===== src/rtl/fir_tap_seq_ctrl_if.sv =====
// Host, SRAM, handshake and tap-datapath signals of the FIR tap sequencer.
// The master side drives the host/sample inputs; the slave side is the controller.
interface fir_tap_seq_ctrl_if #(
  parameter int P_COEFF_W = 16,
  parameter int P_ADDR_W  = 6
);
  logic                 iCoeffiUpdateFlag;
  logic                 iCsnRam;
  logic                 iWrnRam;
  logic [P_ADDR_W-1:0]  iAddrRam;
  logic [P_COEFF_W-1:0] iWrDtRam;
  logic [P_ADDR_W-1:0]  iNumOfCoeff;
  logic                 iInValid;
  logic                 oInReady;
  logic                 oCsnRam;
  logic                 oWrnRam;
  logic [P_ADDR_W-1:0]  oAddrRam;
  logic [P_COEFF_W-1:0] oWrDtRam;
  logic                 oCoeffLd;
  logic [P_ADDR_W-1:0]  oCoeffIdx;
  logic                 oEnDelay;
  logic                 oEnAcc;
  logic                 oOutValid;
  logic                 oBusy;
  logic                 oErr;

  modport master (
    output iCoeffiUpdateFlag, iCsnRam, iWrnRam, iAddrRam, iWrDtRam, iNumOfCoeff, iInValid,
    input  oInReady, oCsnRam, oWrnRam, oAddrRam, oWrDtRam, oCoeffLd, oCoeffIdx,
           oEnDelay, oEnAcc, oOutValid, oBusy, oErr
  );

  modport slave (
    input  iCoeffiUpdateFlag, iCsnRam, iWrnRam, iAddrRam, iWrDtRam, iNumOfCoeff, iInValid,
    output oInReady, oCsnRam, oWrnRam, oAddrRam, oWrDtRam, oCoeffLd, oCoeffIdx,
           oEnDelay, oEnAcc, oOutValid, oBusy, oErr
  );
endinterface


===== src/rtl/fir_tap_seq_ctrl.sv =====
// Tap-count-generic FIR controller: coefficient write steering, SRAM sweep into
// tap registers, and back-pressured sample sequencing through the MAC pipeline.
module fir_tap_seq_ctrl #(
  parameter int P_COEFF_W = 16,
  parameter int P_ADDR_W  = 6,
  parameter int P_MAX_TAP = 33,
  parameter int P_MUL_LAT = 2
) (
  input logic               iClk_12M,
  input logic               iRsn,
  fir_tap_seq_ctrl_if.slave bus
);
  typedef enum logic [2:0] {
    IDLE  = 3'd0,
    LOAD  = 3'd1,
    FETCH = 3'd2,
    DRAIN = 3'd3,
    RUN   = 3'd4,
    FLUSH = 3'd5
  } state_t;

  localparam logic [P_ADDR_W-1:0] addr_one_c = P_ADDR_W'(1);
  // One extra bit so P_MAX_TAP == 2**P_ADDR_W is still representable
  localparam logic [P_ADDR_W:0]   max_tap_c  = (P_ADDR_W+1)'(P_MAX_TAP);

  state_t               state_r;
  logic [P_ADDR_W-1:0]  n_r;
  logic [P_ADDR_W-1:0]  k_r;
  logic [P_ADDR_W-1:0]  addr_r;
  logic [P_COEFF_W-1:0] wr_dt_r;
  logic [P_ADDR_W-1:0]  coeff_idx_r;
  logic                 csn_r;
  logic                 wrn_r;
  logic                 rd_pend_r;
  logic                 coeff_ld_r;
  logic                 err_r;
  logic                 busy_r;
  logic [P_MUL_LAT:0]   pipe_r;
  logic                 ready_s;
  logic                 accept_s;
  logic                 wr_req_s;
  logic                 n_bad_s;

  // Ready is combinational so a pending update blocks the sample in the same cycle
  always_comb begin
    ready_s = 1'b0;
    if (state_r == RUN) begin
      ready_s = ~bus.iCoeffiUpdateFlag;
    end else begin
      ready_s = 1'b0;
    end
  end

  assign accept_s = ready_s & bus.iInValid;
  assign wr_req_s = ~bus.iCsnRam & ~bus.iWrnRam;
  assign n_bad_s  = (bus.iNumOfCoeff == '0) || ({1'b0, bus.iNumOfCoeff} > max_tap_c);

  assign bus.oInReady  = ready_s;
  assign bus.oEnDelay  = accept_s;
  assign bus.oCsnRam   = csn_r;
  assign bus.oWrnRam   = wrn_r;
  assign bus.oAddrRam  = addr_r;
  assign bus.oWrDtRam  = wr_dt_r;
  assign bus.oCoeffLd  = coeff_ld_r;
  assign bus.oCoeffIdx = coeff_idx_r;
  assign bus.oEnAcc    = pipe_r[P_MUL_LAT-1];
  assign bus.oOutValid = pipe_r[P_MUL_LAT];
  assign bus.oBusy     = busy_r;
  assign bus.oErr      = err_r;

  // Sequencer state, SRAM port registers, tap-load strobe and MAC valid pipeline
  always_ff @(posedge iClk_12M or negedge iRsn) begin
    if (!iRsn) begin
      state_r     <= IDLE;
      n_r         <= '0;
      k_r         <= '0;
      addr_r      <= '0;
      wr_dt_r     <= '0;
      coeff_idx_r <= '0;
      csn_r       <= 1'b1;
      wrn_r       <= 1'b1;
      rd_pend_r   <= 1'b0;
      coeff_ld_r  <= 1'b0;
      err_r       <= 1'b0;
      busy_r      <= 1'b1;
      pipe_r      <= '0;
    end else begin
      pipe_r     <= {pipe_r[P_MUL_LAT-1:0], accept_s};
      csn_r      <= 1'b1;
      wrn_r      <= 1'b1;
      rd_pend_r  <= 1'b0;
      // SRAM data lands one cycle after the address register, with the tap index
      coeff_ld_r <= rd_pend_r;
      if (rd_pend_r) begin
        coeff_idx_r <= addr_r;
      end
      case (state_r)
        IDLE: begin
          if (bus.iCoeffiUpdateFlag) begin
            state_r <= LOAD;
            err_r   <= 1'b0;
          end
        end
        LOAD: begin
          if (wr_req_s) begin
            if (bus.iAddrRam < bus.iNumOfCoeff) begin
              csn_r   <= 1'b0;
              wrn_r   <= 1'b0;
              addr_r  <= bus.iAddrRam;
              wr_dt_r <= bus.iWrDtRam;
            end else begin
              err_r <= 1'b1;
            end
          end
          if (!bus.iCoeffiUpdateFlag) begin
            n_r <= bus.iNumOfCoeff;
            k_r <= '0;
            if (n_bad_s) begin
              err_r   <= 1'b1;
              state_r <= IDLE;
            end else begin
              state_r <= FETCH;
            end
          end
        end
        FETCH: begin
          csn_r     <= 1'b0;
          addr_r    <= k_r;
          rd_pend_r <= 1'b1;
          if (k_r == n_r - addr_one_c) begin
            state_r <= DRAIN;
          end else begin
            k_r <= k_r + addr_one_c;
          end
        end
        DRAIN: begin
          if (coeff_ld_r && (coeff_idx_r == n_r - addr_one_c)) begin
            state_r <= RUN;
            busy_r  <= 1'b0;
          end
        end
        RUN: begin
          if (bus.iCoeffiUpdateFlag) begin
            state_r <= FLUSH;
            busy_r  <= 1'b1;
          end
        end
        FLUSH: begin
          if (pipe_r == '0) begin
            state_r <= LOAD;
          end
        end
        default: begin
          state_r <= IDLE;
          busy_r  <= 1'b1;
        end
      endcase
    end
  end
endmodule


===== src/flat_wrapper.sv =====
// flat-port wrapper written by rule: the top's interface ports become plain ports
module fir_tap_seq_ctrl_flat 
#(
  parameter int P_COEFF_W = 16,
  parameter int P_ADDR_W  = 6,
  parameter int P_MAX_TAP = 33,
  parameter int P_MUL_LAT = 2
)
  (iClk_12M, iRsn, bus_iCoeffiUpdateFlag, bus_iCsnRam, bus_iWrnRam, bus_iAddrRam, bus_iWrDtRam, bus_iNumOfCoeff, bus_iInValid, bus_oInReady, bus_oCsnRam, bus_oWrnRam, bus_oAddrRam, bus_oWrDtRam, bus_oCoeffLd, bus_oCoeffIdx, bus_oEnDelay, bus_oEnAcc, bus_oOutValid, bus_oBusy, bus_oErr);
  fir_tap_seq_ctrl_if #(.P_COEFF_W(P_COEFF_W), .P_ADDR_W(P_ADDR_W)) bus_i ();
  input logic iClk_12M;
  input logic iRsn;
  input wire logic [$bits(bus_i.iCoeffiUpdateFlag)-1:0] bus_iCoeffiUpdateFlag;
  input wire logic [$bits(bus_i.iCsnRam)-1:0] bus_iCsnRam;
  input wire logic [$bits(bus_i.iWrnRam)-1:0] bus_iWrnRam;
  input wire logic [$bits(bus_i.iAddrRam)-1:0] bus_iAddrRam;
  input wire logic [$bits(bus_i.iWrDtRam)-1:0] bus_iWrDtRam;
  input wire logic [$bits(bus_i.iNumOfCoeff)-1:0] bus_iNumOfCoeff;
  input wire logic [$bits(bus_i.iInValid)-1:0] bus_iInValid;
  output wire logic [$bits(bus_i.oInReady)-1:0] bus_oInReady;
  output wire logic [$bits(bus_i.oCsnRam)-1:0] bus_oCsnRam;
  output wire logic [$bits(bus_i.oWrnRam)-1:0] bus_oWrnRam;
  output wire logic [$bits(bus_i.oAddrRam)-1:0] bus_oAddrRam;
  output wire logic [$bits(bus_i.oWrDtRam)-1:0] bus_oWrDtRam;
  output wire logic [$bits(bus_i.oCoeffLd)-1:0] bus_oCoeffLd;
  output wire logic [$bits(bus_i.oCoeffIdx)-1:0] bus_oCoeffIdx;
  output wire logic [$bits(bus_i.oEnDelay)-1:0] bus_oEnDelay;
  output wire logic [$bits(bus_i.oEnAcc)-1:0] bus_oEnAcc;
  output wire logic [$bits(bus_i.oOutValid)-1:0] bus_oOutValid;
  output wire logic [$bits(bus_i.oBusy)-1:0] bus_oBusy;
  output wire logic [$bits(bus_i.oErr)-1:0] bus_oErr;
  assign bus_i.iCoeffiUpdateFlag = bus_iCoeffiUpdateFlag;
  assign bus_i.iCsnRam = bus_iCsnRam;
  assign bus_i.iWrnRam = bus_iWrnRam;
  assign bus_i.iAddrRam = bus_iAddrRam;
  assign bus_i.iWrDtRam = bus_iWrDtRam;
  assign bus_i.iNumOfCoeff = bus_iNumOfCoeff;
  assign bus_i.iInValid = bus_iInValid;
  assign bus_oInReady = bus_i.oInReady;
  assign bus_oCsnRam = bus_i.oCsnRam;
  assign bus_oWrnRam = bus_i.oWrnRam;
  assign bus_oAddrRam = bus_i.oAddrRam;
  assign bus_oWrDtRam = bus_i.oWrDtRam;
  assign bus_oCoeffLd = bus_i.oCoeffLd;
  assign bus_oCoeffIdx = bus_i.oCoeffIdx;
  assign bus_oEnDelay = bus_i.oEnDelay;
  assign bus_oEnAcc = bus_i.oEnAcc;
  assign bus_oOutValid = bus_i.oOutValid;
  assign bus_oBusy = bus_i.oBusy;
  assign bus_oErr = bus_i.oErr;
  fir_tap_seq_ctrl #(.P_COEFF_W(P_COEFF_W), .P_ADDR_W(P_ADDR_W), .P_MAX_TAP(P_MAX_TAP), .P_MUL_LAT(P_MUL_LAT)) u_core (.iClk_12M(iClk_12M), .iRsn(iRsn), .bus(bus_i));
endmodule

===== config.mk =====
export PLATFORM = ihp-sg13g2
export DESIGN_NAME = fir_tap_seq_ctrl_flat
export DESIGN_NICKNAME = d
export VERILOG_FILES = /design/src/rtl/fir_tap_seq_ctrl_if.sv /design/src/rtl/fir_tap_seq_ctrl.sv /design/src/flat_wrapper.sv
export SDC_FILE = /design/constraint.sdc
export NUM_CORES = 1
export LEC_CHECK = 0
export ABC_CLOCK_PERIOD_IN_PS = 1700
export BUFFER_PORTS_ARGS = -buffer_cell sg13g2_buf_2
export CORE_MARGIN = 18
export CORE_UTILIZATION = 54
export CTS_CLUSTER_DIAMETER = 100
export DETAILED_ROUTE_END_ITERATION = 16
export HOLD_SLACK_MARGIN = 0.12
export PLACE_DENSITY_LB_ADDON = 0.08
export SLEW_MARGIN = 20
export SYNTH_ARGS = -nofsm -noshare
export SYNTH_HDL_FRONTEND = slang
export SYNTH_SLANG_ARGS = --single-unit

===== constraint.sdc =====
create_clock -name iClk_12M -period 1.7 [get_ports iClk_12M]
set_input_delay 0.34 -clock iClk_12M [delete_from_list [all_inputs] [get_ports iClk_12M]]
set_output_delay 0.34 -clock iClk_12M [all_outputs]
set_load 0.01 [all_outputs]

===== ihp-sg13g2_excerpts/config.mk =====
# From ihp-sg13g2/config.mk (excerpt)
# A value set with ?= is a default, which the design's own settings replace.
export DONT_USE_CELLS += \
sg13g2_lgcp_1 \
sg13g2_sighold \
sg13g2_slgcp_1 \
sg13g2_dfrbp_2
export MIN_ROUTING_LAYER    ?= Metal2
export MAX_ROUTING_LAYER    ?= Metal5

===== ihp-sg13g2_excerpts/tech.lef =====
# From ihp-sg13g2/lef/sg13g2_tech.lef (excerpt)
LAYER Metal1
  TYPE ROUTING ;
  DIRECTION HORIZONTAL ;
  PITCH 0.42 ;
  WIDTH 0.16 ;
END Metal1
LAYER Metal2
  TYPE ROUTING ;
  DIRECTION VERTICAL ;
  PITCH 0.48 ;
  WIDTH 0.20 ;
END Metal2
LAYER Metal3
  TYPE ROUTING ;
  DIRECTION HORIZONTAL ;
  PITCH 0.42 ;
  WIDTH 0.20 ;
END Metal3
LAYER Metal4
  TYPE ROUTING ;
  DIRECTION VERTICAL ;
  PITCH 0.48 ;
  WIDTH 0.20 ;
END Metal4
LAYER Metal5
  TYPE ROUTING ;
  DIRECTION HORIZONTAL ;
  PITCH 0.42 ;
  WIDTH 0.20 ;
END Metal5
# From ihp-sg13g2/lef/sg13g2_stdcell.lef (excerpt)
SITE CoreSite
  CLASS CORE ;
  SIZE 0.48 BY 3.78 ;
END CoreSite

===== ihp-sg13g2_excerpts/setRC.tcl =====
# From ihp-sg13g2/setRC.tcl (excerpt)
# kohm/um and pF/um, for estimates until the routed wires are extracted.
set_layer_rc -layer Metal2 -resistance 2.53519E-03 -capacitance 1.69121E-04
set_layer_rc -layer Metal3 -resistance 1.54329E-03 -capacitance 1.82832E-04
set_layer_rc -layer Metal4 -resistance 6.31424E-04 -capacitance 1.66454E-04
set_layer_rc -layer Metal5 -resistance 6.84051E-04 -capacitance 8.57431E-05
set_wire_rc -signal -resistance 2.07259E-03 -capacitance 1.73072E-04
set_wire_rc -clock -resistance 2.48603E-03 -capacitance 1.44812E-04

===== ihp-sg13g2_excerpts/cells.lib =====
/* An excerpt, not the whole library; the values are those that the flow read. Cells: for some kinds
   of gate, the type with the most total area after synthesis of the first run. Some cells of the
   worst setup path after layout of the first run are included. Delay tables are given for some arcs
   of that path, cut to the rows and columns near its slews and loads. Of an arc's conditions, only
   those that set its delay on the path are kept. Other cells, attributes and tables are omitted. */
/* ihp-sg13g2/lib/sg13g2_stdcell_typ_1p20V_25C.lib */
library (sg13g2_stdcell_typ_1p20V_25C) {
  delay_model : table_lookup;
  capacitive_load_unit (1,pf);
  leakage_power_unit : "1pW";
  time_unit : "1ns";
  voltage_unit : "1V";
  nom_temperature : 25;
  nom_voltage : 1.2;
  operating_conditions (sg13g2_stdcell_typ_1p20V_25C) {
    process : 1;
    temperature : 25;
    voltage : 1.2;
  }
  lu_table_template (TIMING_DELAY_7x7ds1) {
    variable_1 : input_net_transition;
    variable_2 : total_output_net_capacitance;
  }
  cell (sg13g2_a221oi_1) {
    area : 14.5152;
    pin (Y) {
      direction : "output";
      function : "!((A1*A2)+(B1*B2)+C1)";
      max_capacitance : 0.3;
      timing () {
        related_pin : "A2";
        timing_sense : negative_unate;
        timing_type : combinational;
        when : "(A1 * B1 * !B2 * !C1)";
        cell_rise (TIMING_DELAY_7x7ds1) {
          index_1 ("0.0186, 0.0966");
          index_2 ("0.001, 0.0234");
          values ( \
            "0.118621, 0.318279", \
            "0.148888, 0.349803" \
          );
        }
      }
    }
    pin (A1) {
      direction : "input";
      capacitance : 0.00296655;
      rise_capacitance : 0.00294125;
      fall_capacitance : 0.00299185;
    }
    pin (A2) {
      direction : "input";
      capacitance : 0.00300247;
      rise_capacitance : 0.00305076;
      fall_capacitance : 0.00295419;
    }
    pin (B1) {
      direction : "input";
      capacitance : 0.00292453;
      rise_capacitance : 0.00291621;
      fall_capacitance : 0.00293285;
    }
    pin (B2) {
      direction : "input";
      capacitance : 0.00302059;
      rise_capacitance : 0.00308525;
      fall_capacitance : 0.00295594;
    }
    pin (C1) {
      direction : "input";
      capacitance : 0.0028559;
      rise_capacitance : 0.00293337;
      fall_capacitance : 0.00277843;
    }
  }
  cell (sg13g2_a22oi_1) {
    area : 10.8486;
    cell_leakage_power : 138.865;
    pin (Y) {
      direction : "output";
      function : "!((A1*A2)+(B1*B2))";
      max_capacitance : 0.3;
    }
    pin (A1) {
      direction : "input";
      capacitance : 0.00310361;
      rise_capacitance : 0.00308057;
      fall_capacitance : 0.00312665;
    }
    pin (A2) {
      direction : "input";
      capacitance : 0.00309569;
      rise_capacitance : 0.00314706;
      fall_capacitance : 0.00304433;
    }
    pin (B1) {
      direction : "input";
      capacitance : 0.00303787;
      rise_capacitance : 0.00317505;
      fall_capacitance : 0.0029007;
    }
    pin (B2) {
      direction : "input";
      capacitance : 0.00301539;
      rise_capacitance : 0.00307879;
      fall_capacitance : 0.002952;
    }
  }
  cell (sg13g2_buf_1) {
    area : 7.2576;
    pin (X) {
      direction : "output";
      function : "A";
      max_capacitance : 0.3;
      timing () {
        related_pin : "A";
        timing_sense : positive_unate;
        timing_type : combinational;
        cell_rise (TIMING_DELAY_7x7ds1) {
          index_1 ("0.0186, 0.0966");
          index_2 ("0.0234, 0.039");
          values ( \
            "0.115315, 0.158891", \
            "0.149228, 0.192875" \
          );
        }
      }
    }
    pin (A) {
      direction : "input";
      capacitance : 0.00226339;
      rise_capacitance : 0.00229273;
      fall_capacitance : 0.00223405;
    }
  }
  cell (sg13g2_dfrbpq_1) {
    area : 48.9888;
    cell_leakage_power : 510.516;
    pin (Q) {
      direction : "output";
      function : "IQ";
      max_capacitance : 0.3;
      timing () {
        related_pin : "CLK";
        timing_sense : non_unate;
        timing_type : rising_edge;
        cell_fall (TIMING_DELAY_7x7ds1) {
          index_1 ("0.0186, 0.0966");
          index_2 ("0.0234, 0.039");
          values ( \
            "0.209118, 0.243731", \
            "0.246853, 0.281603" \
          );
        }
      }
    }
    pin (CLK) {
      direction : "input";
      capacitance : 0.00276968;
      rise_capacitance : 0.00296935;
      fall_capacitance : 0.00253673;
    }
    pin (D) {
      direction : "input";
      capacitance : 0.00141962;
      rise_capacitance : 0.00140953;
      fall_capacitance : 0.00142972;
    }
    pin (RESET_B) {
      direction : "input";
      capacitance : 0.00508666;
      rise_capacitance : 0.00509659;
      fall_capacitance : 0.00507838;
    }
    ff (IQ,IQN) {
      clear : "RESET_B'";
      clocked_on : "CLK";
      next_state : "D";
    }
  }
  cell (sg13g2_mux2_1) {
    area : 18.144;
    cell_leakage_power : 246.339;
    pin (X) {
      direction : "output";
      function : "(!S*A0)+(S*A1)";
      max_capacitance : 0.3;
    }
    pin (A0) {
      direction : "input";
      capacitance : 0.00278055;
      rise_capacitance : 0.00282301;
      fall_capacitance : 0.00273808;
    }
    pin (A1) {
      direction : "input";
      capacitance : 0.00288461;
      rise_capacitance : 0.0029269;
      fall_capacitance : 0.00284232;
    }
    pin (S) {
      direction : "input";
      capacitance : 0.00505031;
      rise_capacitance : 0.00509659;
      fall_capacitance : 0.00500403;
    }
  }
  cell (sg13g2_nand2b_1) {
    area : 9.072;
    cell_leakage_power : 128.618;
    pin (Y) {
      direction : "output";
      function : "!(!A_N*B)";
      max_capacitance : 0.3;
    }
    pin (A_N) {
      direction : "input";
      capacitance : 0.00224218;
      rise_capacitance : 0.0022721;
      fall_capacitance : 0.00221226;
    }
    pin (B) {
      direction : "input";
      capacitance : 0.00302537;
      rise_capacitance : 0.00314371;
      fall_capacitance : 0.00290704;
    }
  }
  cell (sg13g2_nand3_1) {
    area : 9.072;
    pin (Y) {
      direction : "output";
      function : "!(A*B*C)";
      max_capacitance : 0.3;
      timing () {
        related_pin : "A";
        timing_sense : negative_unate;
        timing_type : combinational;
        cell_fall (TIMING_DELAY_7x7ds1) {
          index_1 ("0.0966, 0.174");
          index_2 ("0.001, 0.0234");
          values ( \
            "0.0694206, 0.217081", \
            "0.0856332, 0.252329" \
          );
        }
      }
    }
    pin (A) {
      direction : "input";
      capacitance : 0.00287977;
      rise_capacitance : 0.00291574;
      fall_capacitance : 0.0028438;
    }
    pin (B) {
      direction : "input";
      capacitance : 0.00300949;
      rise_capacitance : 0.00311491;
      fall_capacitance : 0.00290407;
    }
    pin (C) {
      direction : "input";
      capacitance : 0.00297917;
      rise_capacitance : 0.00310025;
      fall_capacitance : 0.00285809;
    }
  }
  cell (sg13g2_nor2b_1) {
    area : 9.072;
    cell_leakage_power : 130.258;
    pin (Y) {
      direction : "output";
      function : "!(A+!B_N)";
      max_capacitance : 0.3;
    }
    pin (A) {
      direction : "input";
      capacitance : 0.00292348;
      rise_capacitance : 0.00299738;
      fall_capacitance : 0.00284958;
    }
    pin (B_N) {
      direction : "input";
      capacitance : 0.00226593;
      rise_capacitance : 0.00229613;
      fall_capacitance : 0.00223574;
    }
  }
  cell (sg13g2_nor4_2) {
    area : 21.7728;
    pin (Y) {
      direction : "output";
      function : "!(A+B+C+D)";
      max_capacitance : 0.6;
      timing () {
        related_pin : "B";
        timing_sense : negative_unate;
        timing_type : combinational;
        cell_rise (TIMING_DELAY_7x7ds1) {
          index_1 ("0.0186, 0.0966");
          index_2 ("0.001, 0.0468");
          values ( \
            "0.106402, 0.381209", \
            "0.131772, 0.407908" \
          );
        }
      }
    }
    pin (A) {
      direction : "input";
      capacitance : 0.00575888;
      rise_capacitance : 0.00569235;
      fall_capacitance : 0.0058254;
    }
    pin (B) {
      direction : "input";
      capacitance : 0.00571716;
      rise_capacitance : 0.00569981;
      fall_capacitance : 0.0057345;
    }
    pin (C) {
      direction : "input";
      capacitance : 0.00567206;
      rise_capacitance : 0.00570015;
      fall_capacitance : 0.00564397;
    }
    pin (D) {
      direction : "input";
      capacitance : 0.00553397;
      rise_capacitance : 0.00571868;
      fall_capacitance : 0.00534926;
    }
  }
  cell (sg13g2_o21ai_1) {
    area : 9.072;
    pin (Y) {
      direction : "output";
      function : "!((A1+A2)*B1)";
      max_capacitance : 0.3;
      timing () {
        related_pin : "A2";
        timing_sense : negative_unate;
        timing_type : combinational;
        cell_rise (TIMING_DELAY_7x7ds1) {
          index_1 ("0.0186, 0.0966");
          index_2 ("0.001, 0.0234");
          values ( \
            "0.0584838, 0.216364", \
            "0.0878974, 0.251992" \
          );
        }
      }
    }
    pin (A1) {
      direction : "input";
      capacitance : 0.00337155;
      rise_capacitance : 0.00346418;
      fall_capacitance : 0.00327892;
    }
    pin (A2) {
      direction : "input";
      capacitance : 0.0033406;
      rise_capacitance : 0.00352754;
      fall_capacitance : 0.00315366;
    }
    pin (B1) {
      direction : "input";
      capacitance : 0.00320963;
      rise_capacitance : 0.00329962;
      fall_capacitance : 0.00311964;
    }
  }
  cell (sg13g2_or3_1) {
    area : 12.7008;
    pin (X) {
      direction : "output";
      function : "(A+B+C)";
      max_capacitance : 0.3;
      timing () {
        related_pin : "A";
        timing_sense : positive_unate;
        timing_type : combinational;
        cell_fall (TIMING_DELAY_7x7ds1) {
          index_1 ("0.0186, 0.0966, 0.174");
          index_2 ("0.001, 0.0234");
          values ( \
            "0.132965, 0.207909", \
            "0.159973, 0.235072", \
            "0.178827, 0.255109" \
          );
        }
      }
    }
    pin (A) {
      direction : "input";
      capacitance : 0.00259423;
      rise_capacitance : 0.00260481;
      fall_capacitance : 0.00258366;
    }
    pin (B) {
      direction : "input";
      capacitance : 0.00252763;
      rise_capacitance : 0.00256438;
      fall_capacitance : 0.00249088;
    }
    pin (C) {
      direction : "input";
      capacitance : 0.00240308;
      rise_capacitance : 0.00249939;
      fall_capacitance : 0.00230678;
    }
  }
}

After elaboration in Yosys (flattened, before gate mapping)
Cells that the tools add are included.

Flip-flop bits (word level): 52. Input port bits: 34. Output and inout port bits: 37. Logic and storage cells: 83.

Add/sub/neg operators: 2. $lt $le $gt $ge: 2. Equal/unequal tests: 16. Mux-type cells: 29. Bitwise operators: 6. Reductions and logical operators: 15.

Operators by type and width (number): $mux 6 (4); $pmux 6 s2 (2); $mux 3 (6); $pmux 3 s6 (1); $eq 6x6->1 (2); $mux 1 (12); $reduce_and 3->1 (4); $ne 2x1->1 const B (5); $ne 2x2->1 const B (4); $add 6x1->6 const B (1); $eq 3x2->1 const B (2); $eq 3x3->1 const B (2); $gt 6x6->1 const B (1); $logic_not 3->1 (2); $logic_not 6->1 (1); $lt 6x6->1 (1); $reduce_and 6->1 (1); $sub 6x1->6 const B (1); $not 1->1 (4); $pmux 1 s2 (2); $reduce_and 2->1 (2); $reduce_bool 2->1 (2); $reduce_or 4->1 (1); $eq 3x1->1 const B (1); other kinds (5) (6).

Depth between registers and ports, before layout
Gate-level depths: netlist of the first run.

Depth in word-level cells: 6. Gate-level depth with buffers: 8. Depth with buffers taken out: 7.

Worst setup path before layout of the first run
No wires, ideal clock.

Path type: input to register. Start point: input port bus_iAddrRam[5]. End point: register u_core.wr_dt_r[10], in the netlist u_core.bus.oWrDtRam[10]. Setup time: 122 ps. Arrival time: 1143 ps. Required time: 1578 ps. Setup slack: 435 ps. Stages: 7. Path buffers: 2. Cells stage by stage: nand2b_1 > a21o_1 > or2_1 > a21oi_1 > buf_2 > buf_2 > mux2_1.

Longest elaborated chain between the ends: 2.

Ends and longest elaborated chain: start, declared (line flat_wrapper.sv:16) `input wire logic [$bits(bus_i.iAddrRam)-1:0] bus_iAddrRam;`; $lt 6x6->1 (line fir_tap_seq_ctrl.sv:106) `if (bus.iAddrRam < bus.iNumOfCoeff) begin`; $reduce_and 3->1 (no source line); end signal, assigned (line fir_tap_seq_ctrl.sv:110) `wr_dt_r <= bus.iWrDtRam;`; end, declared (line fir_tap_seq_ctrl.sv:30) `logic [P_COEFF_W-1:0] wr_dt_r;`.

No other way between the ends. A chain may end at the register's enable or synchronous reset.

Worst setup path after layout of the first run
Start point: register u_core.n_r[1]. End point: register u_core.state_r[0].

Longest elaborated chain between the ends: 5. Elaborated cells on any way between the ends: 7. Classes of those cells: add/sub (1); eq/ne (4); reduce/logical (2).

Ends and longest elaborated chain: start, declared (line fir_tap_seq_ctrl.sv:27) `logic [P_ADDR_W-1:0] n_r;`; start signal, assigned (line fir_tap_seq_ctrl.sv:116) `n_r <= bus.iNumOfCoeff;`; $sub 6x1->6 * (line fir_tap_seq_ctrl.sv:130, fir_tap_seq_ctrl.sv:137); $eq 6x6->1 (line fir_tap_seq_ctrl.sv:137) `if (coeff_ld_r && (coeff_idx_r == n_r - addr_one_c)) begin`; $logic_and 1x1->1 (line fir_tap_seq_ctrl.sv:137); $ne 2x1->1 (no source line); $reduce_and 6->1 (no source line) *; end signal, assigned (line fir_tap_seq_ctrl.sv:138) `state_r <= RUN;`; end signal, assigned (line fir_tap_seq_ctrl.sv:144) `state_r <= FLUSH;`; end signal, assigned (line fir_tap_seq_ctrl.sv:150) `state_r <= LOAD;`; end, declared (line fir_tap_seq_ctrl.sv:26) `state_t state_r;`.

Mark *: on every way between the ends. The rest lies on a longest branch, timed or not.

The excerpt's cells in the synthesized netlist of the first run
Cells by type: dfrbpq_1 (number 52, total area 2547.4 µm²); mux2_1 (number 34, total area 616.9 µm²); nand2b_1 (number 17, total area 154.2 µm²); a22oi_1 (number 11, total area 119.3 µm²); nor2b_1 (number 11, total area 99.8 µm²); o21ai_1 (number 11, total area 99.8 µm²); a221oi_1 (number 4, total area 58.1 µm²); or3_1 (number 4, total area 50.8 µm²); nand3_1 (number 5, total area 45.4 µm²); buf_1 (number 3, total area 21.8 µm²); nor4_2 (number 1, total area 21.8 µm²); types not in the excerpt (23) (number 94, total area 905.4 µm²); total (number 247, total area 4740.6 µm²).

Worst setup path after layout of the first run, arc by arc
Loads are pin plus wire capacitance. Wire resistance can move a delay away from a plain table lookup.

Path type: register to register. Clock arrival at the launching flip-flop: 0.2305 ns.

Arcs: dfrbpq_1 (arc CLK->Q, edge in and out rise->fall, input wire delay 0.0000 ns, slew at the input 0.0493 ns, fanout 6, output load 0.0287 pF, arc delay 0.2355 ns); nor4_2 (arc B->Y, edge in and out fall->rise, input wire delay 0.0003 ns, slew at the input 0.0935 ns, fanout 5, output load 0.0216 pF, arc delay 0.2547 ns); a22oi_1 (arc A2->Y, edge in and out rise->fall, input wire delay 0.0005 ns, slew at the input 0.2348 ns, fanout 1, output load 0.0046 pF, arc delay 0.1305 ns); or3_1 (arc A->X, edge in and out fall->fall, input wire delay 0.0000 ns, slew at the input 0.0777 ns, fanout 2, output load 0.0072 pF, arc delay 0.1743 ns); o21ai_1 (arc A2->Y, edge in and out fall->rise, input wire delay 0.0000 ns, slew at the input 0.0453 ns, fanout 1, output load 0.0030 pF, arc delay 0.0826 ns); buf_1 (arc A->X, edge in and out rise->rise, input wire delay 0.0000 ns, slew at the input 0.0722 ns, fanout 8, output load 0.0377 pF, arc delay 0.1785 ns); nand3_1 (arc A->Y, edge in and out rise->fall, input wire delay 0.0003 ns, slew at the input 0.1590 ns, fanout 1, output load 0.0055 pF, arc delay 0.1151 ns); a221oi_1 (arc A2->Y, edge in and out fall->rise, input wire delay 0.0001 ns, slew at the input 0.0890 ns, fanout 1, output load 0.0019 pF, arc delay 0.1536 ns).

Arrival time: 1.5565 ns. Required time: 1.7972 ns. Setup slack: 0.2406 ns.

==> reports/results.tsv, run 1 <==
stage	metric	value	unit
clocking	root_buffer	buf_4	
power_and_ir_drop	finalPower	2.511	mW
logic_synthesis	yosysSeqAreaShare	53.74	%
clocking	cts_buffers	9	
routing	viasPerCell	6.064	
grt	grt_pass1_vias	2237	
grt	grt_pass1_wl	14.45	mm
routing	drtIter0Drc	121	
timing	fin_skew	0.004669	ns
timing	rsz0062_at_grt	false	
logic_synthesis	avgSynthCellArea	19.19	um^2
clocking	cts_setup_buffers	0	
routing	drc_errors	0	
logic_synthesis	syn_nets	281	
setup_path	setup.worst_path.start	u_core.n_r[1]	
setup_path	cp.required	1.80	ns
routing	routedWlPerCell	27.08	um
clocking	cts.reportedPaths.clkPinSlew	0.05	ns
clocking	clkLatencyLatePin	0.23	ns
grt	grt_use_total	7.743	%
setup_path	worstPathArrival	1.56	ns
flow_run	cap_violations	0	
worst_hold_path	hold_class	reg -> reg	
setup_path	start_kind	flop	
place	io_buffer_count	70	
clocking	cts_max_level	3	
layout	fin_nets	376	
outcome	status	finished, final reports clean	
setup_path	slowest_stage	nor4_2	
routing	wl_metal3	4.130	mm
logic_synthesis	netlist_area	0.004741	mm^2
routing	dr_total_vias	2086	
logic_synthesis	syn_inst	247	
layout	area_growth	18.91	%
grt	antenna_found_initial	0	
timing	drv_fanout	0	
floorplanning	tap_cells	0	
setup_path	crit_fanout	8	
setup_path	path_cells	nor4_2 -> a22oi_1 -> or3_1 -> o21ai_1 -> buf_1 -> nand3_1 -> a221oi_1	
routing	drt-total-wl	9.314	mm
layout	ff_latch_area	0.002547	mm^2
layout	drive_gt1_share	25.58	%
timing	slew_viol_final	0	
setup_path	reg2reg_from	u_core.n_r[1]	
logic_synthesis	synth_seq_cells	52	
timing	timing.hold.ws	0.2124	ns
grt	grt-ovfl-total	0	
clocking	ctsResizeCount	0	
setup_path	crit_family	simple AND/OR/NAND/NOR gates	
layout	final_core_util	66.73	%
floorplanning	die_x	129.7	um
routing	dr_wl_metal4	178	um
timing	worstMarginPinSlew	0.2504	ns
floorplanning	die_area	0.01682	mm^2
place	dpl_cell_area	0.005485	mm^2
timing	maxSlewHeadroom	90.01	%
timing	min_period	1.459	ns
setup_path	path_class	reg -> reg	
setup_path	cpPeakStageDelay	0.25	ns
timing	max_freq	685.2	MHz
routing	antenna_left	0	
floorplanning	initial_utilization	56.12	%
floorplanning	die_y	129.7	um
routing	wl_metal2	4.978	mm
power_and_ir_drop	ir_drop	2.968	mV
timing	tns	0	ns
worst_hold_path	min_from	u_core.pipe_r[0]	
clocking	cts_tree	done	
logic_synthesis	ys_warn_count	1	
setup_path	path_buf_inv	1	
layout	fin_area	0.005637	mm^2
clocking	hold_buffers	0	
floorplanning	core_area	0.008448	mm^2
timing	hold_violations	0	
power_and_ir_drop	power_leakage	206.7	nW
floorplanning	ioPinCount	71	
timing	finalSetupViolations	0	
logic_synthesis	ys.flop_type	dfrbpq_1	
floorplanning	std_cell_rows	24	
setup_path	cp-end-kind	flop	
timing	timing.final.crit_share	85.85	%
routing	first_pass_iters	4	
place	dpl.hpwl	7.466	mm
layout	diodes	0	
grt	grt_max_degree	9	
layout	nFillCells	430	
logic_synthesis	ys_types	34	
clocking	clockBufferDepth	2	
power_and_ir_drop	powerDensity	445.4	mW/mm^2
place	gp_routability_congestion	0.5181	
layout	multi_input_area	0.002009	mm^2
clocking	cts_sinks	52	
routing by layer:
layer	GRT usage, %	part of all wire [%]	up-vias
Metal5	0	0.29	-
Metal4	0	1.9	2
Metal3	11.89	44	27
Metal2	20.14	53	941
Metal1	-	-	1116
worst register-to-register path: cells and delay by family (launching register included):
kind,cells,stage delay [ns]
and+or+nand+nor,3,0.55
AOI/OAI and AO/OA,3,0.36
DFF,1,0.24
buffers and inverters,1,0.18
cells in the mapped netlist, drive strengths merged, types with 3 or more instances:
master  count  area share, %
dfrbpq     52             54
mux2       34             13
nand2b     18            3.6
inv        15            1.8
a21oi      12            2.3
a22oi      11            2.5
nand2      11            1.8
nor2       11            1.7
nor2b      11            2.1
o21ai      11            2.1
buf         8            2.1
a21o        7            1.9
nor4        7            1.8
and2        5            1.0
nand3       5           0.96
nand4       5            1.1
a221oi      4            1.2
nor3        4           0.77
or3         4            1.1
xor2        3           0.92
placed cells by master (no fill, tap or decap), drive strengths merged, types with 4 or more instances in the layout:
cell type / count
a22oi: 11
a21o: 7
nor3: 4
a221oi: 4
buf: 101
nand2: 11
nand2b: 18
or3: 4
o21ai: 11
mux2: 34
and2: 5
nand4: 5
nor2b: 11
inv: 19
a21oi: 12
nor4: 7
dfrbpq: 52
nand3: 5
nor2: 11
path summary, 6_finish.rpt:
kind,end,slack [ns],cells after the start
worst max-delay path,u_core.state_r[0],0.24,7
worst min-delay path,u_core.pipe_r[1],0.21,0
worst max register to register,u_core.state_r[0],0.24,7
worst min register to register,u_core.pipe_r[1],0.21,0
max in group asynchronous,u_core.k_r[2],0.88,3
min in group asynchronous,u_core.bus.oWrDtRam[9],0.31,1
per-stage QoR:
stage               std cells  worst slack (ns)
floorplan                 247            0.4353
global placement          331            0.2369
detailed placement        331            0.2338
CTS                       344            0.2170
global route              344            0.1011
finish                    344            0.2406
kinds of logic after synthesis:
family | Yosys count | share of synthesized area [%]
AND/OR/NAND/NOR | 88 | 17.80
flip-flops | 52 | 53.74
AO/OA/AOI/OAI | 45 | 10.02
multiplexers | 34 | 13.01
buffers and inverters | 23 | 3.904
XOR/XNOR | 5 | 1.531
power breakdown:
| part | internal, mW | switching (mW) |
|---|---|---|
| Sequential | 1.73 | 0.0544 |
| Combinational | 0.137 | 0.119 |
| Clock | 0.202 | 0.266 |
final cells by class:
type / instances / area share, %
clock buffer: 9 / 2.317
sequential: 52 / 45.19
inverter: 15 / 1.481
multi-input combinational: 172 / 35.63
clock inverter: 4 / 0.3862
timing repair buffer: 92 / 15.00
sequential cells by signal, indices dropped and copies added (netlist names):
register	count
u_core.n_r	6
u_core.rd_pend_r	1
u_core.bus.oCoeffLd	1
u_core.bus.oCoeffIdx	6
u_core.bus.oWrDtRam	16
u_core.bus.oErr	1
u_core.bus.oCsnRam	1
u_core.bus.oBusy	1
u_core.k_r	6
u_core.bus.oAddrRam	6
u_core.bus.oWrnRam	1
u_core.state_r	3
u_core.pipe_r	3
No activity file was read; power rests on OpenSTA's default activity.
==> inputs of run 2 (changes only) <==
- PLACE_DENSITY: default -> 0.79
- PLACE_DENSITY_LB_ADDON: 0.08 -> default
==> reports/results.tsv, run 2 (synthesis results as in run 1) <==
stage	metric	value	unit
floorplanning	core_area	0.008448	mm^2
layout	final_common_cell	buf_2	
layout	final_cell_mix	buf_2, dfrbpq_1, mux2_1	
floorplanning	std_cell_rows	24	
power_and_ir_drop	powerDensity	451.1	mW/mm^2
place	gp_routability_congestion	0.5282	
flow_run	cap_violations	0	
setup_path	start_kind	flop	
floorplanning	die_area	0.01682	mm^2
setup_path	cp-end-kind	flop	
timing	drv_fanout	0	
layout	fin_area	0.005577	mm^2
routing	drc_errors	0	
place	dpl.hpwl	7.558	mm
grt	grt-ovfl-total	0	
clocking	cts_setup_buffers	0	
timing	maxSlewHeadroom	89.39	%
grt	grt_pass1_wl	14.98	mm
worst_hold_path	hold_class	reg -> reg	
place	post-place-ws	0.1377	ns
setup_path	path_buf_inv	1	
floorplanning	die_x	129.7	um
setup_path	cp.required	1.79	ns
routing	wl_metal3	4.198	mm
routing	drt-total-wl	9.488	mm
grt	antenna_found_initial	0	
layout	fin_nets	374	
grt	grt_max_degree	9	
timing	min_period	1.537	ns
timing	hold_violations	0	
setup_path	cpPeakStageDelay	0.27	ns
floorplanning	tap_cells	0	
timing	rsz0062_at_grt	false	
outcome	status	finished, final reports clean	
power_and_ir_drop	ir_drop	3.977	mV
clocking	hold_buffers	0	
clocking	clockBufferDepth	2	
setup_path	crit_family	simple AND/OR/NAND/NOR gates	
layout	area_growth	17.64	%
power_and_ir_drop	finalPower	2.516	mW
place	dp.cells	329	
routing	routedWlPerCell	27.74	um
timing	tns	0	ns
setup_path	path_class	reg -> reg	
place	io_buffer_count	70	
place	dpl_cell_area	0.005425	mm^2
timing	finalSetupViolations	0	
setup_path	slowest_stage	dfrbpq_1	
timing	fin_ws	0.1629	ns
layout	drive_gt1_share	25.44	%
routing	first_pass_iters	4	
setup_path	worstPathArrival	1.63	ns
worst_hold_path	min_path_cells	0	
routing	viasPerCell	6.099	
floorplanning	die_y	129.7	um
setup_path	path_cells	nor4_2 -> a22oi_1 -> or3_1 -> o21ai_1 -> buf_1 -> nand3_1 -> a221oi_1	
clocking	root_buffer	buf_4	
layout	largest_register_ffs	16	
timing	fin_skew	0.007447	ns
grt	grt_use_total	8.010	%
clocking	cts_tree	done	
floorplanning	ioPinCount	71	
routing	wl_metal2	5.054	mm
setup_path	ff2ff_path_depth	7	
routing	drtIter0Drc	107	
timing	worstMarginPinSlew	0.2660	ns
timing	timing.hold.ws	0.2119	ns
layout	final_core_util	66.02	%
clocking	cts.reportedPaths.clkPinSlew	0.05	ns
clocking	cts_sinks	52	
setup_path	cp_num_cells	7	
routing	dr_total_vias	2086	
layout	diodes	0	
timing	slew_viol_final	0	
timing	timing.final.crit_share	90.42	%
grt	grt_pass1_vias	2242	
timing	max_freq	650.6	MHz
routing	antenna_left	0	
power_and_ir_drop	power_leakage	211.8	nW
clocking	clkLatencyLatePin	0.23	ns
layout	nFillCells	417	
routing	dr_wl_metal4	235	um
clocking	cts_buffers	9	
clocking	ctsResizeCount	0	
clocking	cts_max_level	3	
setup_path	crit_fanout	8	
floorplanning	initial_utilization	56.12	%
layout	stdcell_count	342	
run 2: area by class of cell:
cell class                 instances  area (um^2)  area share, %
clock inverter                     4        21.77         0.3904
timing repair buffer              90        785.6          14.09
multi-input combinational        172         2009          36.01
inverter                          15        83.46          1.496
sequential                        52         2547          45.67
clock buffer                       9        130.6          2.342
run 2: path summary, 6_finish.rpt:
kind	start	to	slack, ns
setup / recovery	u_core.n_r[2]	u_core.state_r[0]	0.16
min in group asynchronous	iRsn	u_core.bus.oWrDtRam[8]	0.33
setup reg to reg	u_core.n_r[2]	u_core.state_r[0]	0.16
hold reg to reg	u_core.pipe_r[0]	u_core.pipe_r[1]	0.21
max in group asynchronous	iRsn	u_core.bus.oCoeffIdx[3]	0.92
hold / removal	u_core.pipe_r[0]	u_core.pipe_r[1]	0.21
run 2: layer usage:
layer	vias up	track usage, %	part of all wire [%]
Metal1	1112	-	-
Metal2	937	20.53	53
Metal3	37	12.40	44
Metal4	0	0.1658	2.5
Metal5	-	0	0
run 2: power by group:
group	internal (mW)	switching, mW
logic	0.136	0.123
registers	1.73	0.0556
clock network	0.203	0.268
total	2.07	0.446
==> inputs of run 3 (changes only) <==
- ABC_CLOCK_PERIOD_IN_PS: 1700 -> 1750
- CELL_PAD_IN_SITES_DETAIL_PLACEMENT: default -> 2
- CELL_PAD_IN_SITES_GLOBAL_PLACEMENT: default -> 2
- CORE_UTILIZATION: 54 -> 36
- PLACE_DENSITY: 0.79 -> 0.78
- clock period: 1.7 -> 1.75 ns (I/O delays scaled with it)
==> reports/results.tsv, run 3 (synthesis results as in run 1) <==
stage	metric	value	unit
outcome	status	finished, final reports clean	
setup_path	path_buf_inv	1	
setup_path	cpPeakStageDelay	0.27	ns
timing	tns	0	ns
worst_hold_path	hold_class	reg -> reg	
setup_path	cp-end-kind	flop	
setup_path	crit_fanout	8	
routing	first_pass_iters	4	
grt	grt_pass1_wl	16.87	mm
timing	slew_viol_final	0	
setup_path	path_class	reg -> reg	
place	io_buffer_count	70	
floorplanning	std_cell_rows	30	
clocking	cts.reportedPaths.clkPinSlew	0.05	ns
clocking	cts_buffers	9	
setup_path	start_kind	flop	
clocking	cts_tree	done	
setup_path	cp_num_cells	7	
timing	hold_violations	0	
timing	rsz0062_at_grt	false	
routing	wl_metal3	4.493	mm
grt	antenna_found_initial	0	
layout	nFillCells	835	
setup_path	reg2reg_from	u_core.n_r[2]	
worst_hold_path	min_path_cells	0	
timing	maxSlewHeadroom	88.96	%
layout	multi_input_area	0.002009	mm^2
timing	timing.final.crit_share	88.70	%
power_and_ir_drop	ir_drop	7.999	mV
floorplanning	die_x	150.8	um
place	dp.cells	330	
layout	stdcell_count	343	
clocking	hold_buffers	0	
grt	grt_pass1_vias	2392	
routing	wl_metal2	6.469	mm
clocking	root_buffer	buf_4	
routing	routedWlPerCell	32.06	um
routing	dr_total_vias	2117	
place	dpl.hpwl	8.791	mm
floorplanning	die_y	150.8	um
timing	worstMarginPinSlew	0.2769	ns
layout	fin_nets	375	
layout	area_growth	18.60	%
clocking	clockBufferDepth	2	
setup_path	crit_family	simple AND/OR/NAND/NOR gates	
routing	viasPerCell	6.172	
flow_run	cap_violations	0	
setup_path	worstPathArrival	1.65	ns
layout	final_cell_mix	buf_2, dfrbpq_1, mux2_1	
floorplanning	ioPinCount	71	
floorplanning	tap_cells	0	
clocking	cts_max_level	3	
timing	min_period	1.552	ns
power_and_ir_drop	powerDensity	437.9	mW/mm^2
layout	largest_register_ffs	16	
grt	grt_use_total	6.752	%
place	gp_routability_congestion	0.5285	
setup_path	path_cells	nor4_2 -> a22oi_1 -> or3_1 -> o21ai_1 -> buf_1 -> nand3_1 -> a221oi_1	
clocking	cts_setup_buffers	0	
layout	drive_gt1_share	25.95	%
grt	grt-ovfl-total	0	
layout	final_common_cell	buf_2	
layout	final_core_util	43.40	%
routing	antenna_left	0	
timing	drv_fanout	0	
place	dpl_cell_area	0.005470	mm^2
timing	max_freq	644.2	MHz
floorplanning	initial_utilization	36.60	%
routing	drt-total-wl	11.00	mm
grt	grt_max_degree	9	
routing	drtIter0Drc	114	
timing	fin_skew	0.005182	ns
clocking	cts_sinks	52	
layout	ff_latch_area	0.002547	mm^2
clocking	ctsResizeCount	0	
timing	finalSetupViolations	0	
routing	highest_layer	Metal4	
setup_path	setup.worst_path.start	u_core.n_r[2]	
worst_hold_path	min_from	u_core.pipe_r[0]	
routing	dr_wl_metal4	35	um
clocking	clkLatencyLatePin	0.24	ns
layout	fin_area	0.005623	mm^2
setup_path	cp.required	1.85	ns
setup_path	ff2ff_path_depth	7	
power_and_ir_drop	power_leakage	480.8	nW
setup_path	slowest_stage	nor4_2	
layout	diodes	0	
floorplanning	core_area	0.01295	mm^2
routing	drc_errors	0	
floorplanning	die_area	0.02273	mm^2
-- run 3: cell types whose count changed in the layout (fill, tap and decap cells not counted) --
cell / change
buf_4: +1
buf_2: -1
buf_1: -1
buf_8: +2
-- run 3: path summary, 6_finish.rpt --
| check | endpoint | slack (ns) |
|---|---|---|
| setup / recovery | u_core.state_r[0] | 0.20 |
| hold reg to reg | u_core.pipe_r[1] | 0.21 |
| hold / removal | u_core.pipe_r[1] | 0.21 |
| max in group asynchronous | u_core.bus.oCsnRam | 0.94 |
| setup reg to reg | u_core.state_r[0] | 0.20 |
| min in group asynchronous | u_core.bus.oWrDtRam[2] | 0.36 |
-- run 3: final cells by class --
| cell class | count | area share (%) |
|---|---|---|
| Sequential cell | 52 | 45.30 |
| Clock inverter | 4 | 0.3872 |
| Timing Repair Buffer | 91 | 14.78 |
| Inverter | 15 | 1.484 |
| Multi-Input combinational cell | 172 | 35.72 |
| Clock buffer | 9 | 2.323 |
-- run 3: worst register-to-register path: cells and delay by family, from the launching register on --
kind            cells  stage delay, ns
simple gates        3            0.56
compound gates      3            0.39
flops               1            0.26
buf+inv             1            0.18
-- run 3: per-stage QoR --
| step | power, mW | setup WS [ns] | hold WS (ns) |
|---|---|---|---|
| final | 2.462 | 0.1977 | 0.2127 |
| after global routing | 2.556 | 0.01990 | 0.2162 |
| after CTS | 2.477 | 0.1736 | 0.2139 |
| after detailed placement | 2.021 | 0.1812 | 0.2000 |
| after global placement | 2.007 | 0.2352 | 0.1975 |
| after floorplan | 1.885 | 0.4753 | 0.1911 |
-- run 3: layer usage --
layer	track usage, %	vias to the layer above
Metal2	17.91	990
Metal4	0	0
Metal5	0	-
Metal1	-	1117
Metal3	10.01	10
-- run 3: report_power, final --
part	switching [mW]	internal [mW]
Clock	0.268	0.197
Combinational	0.125	0.132
Sequential	0.0586	1.68
Total	0.451	2.01
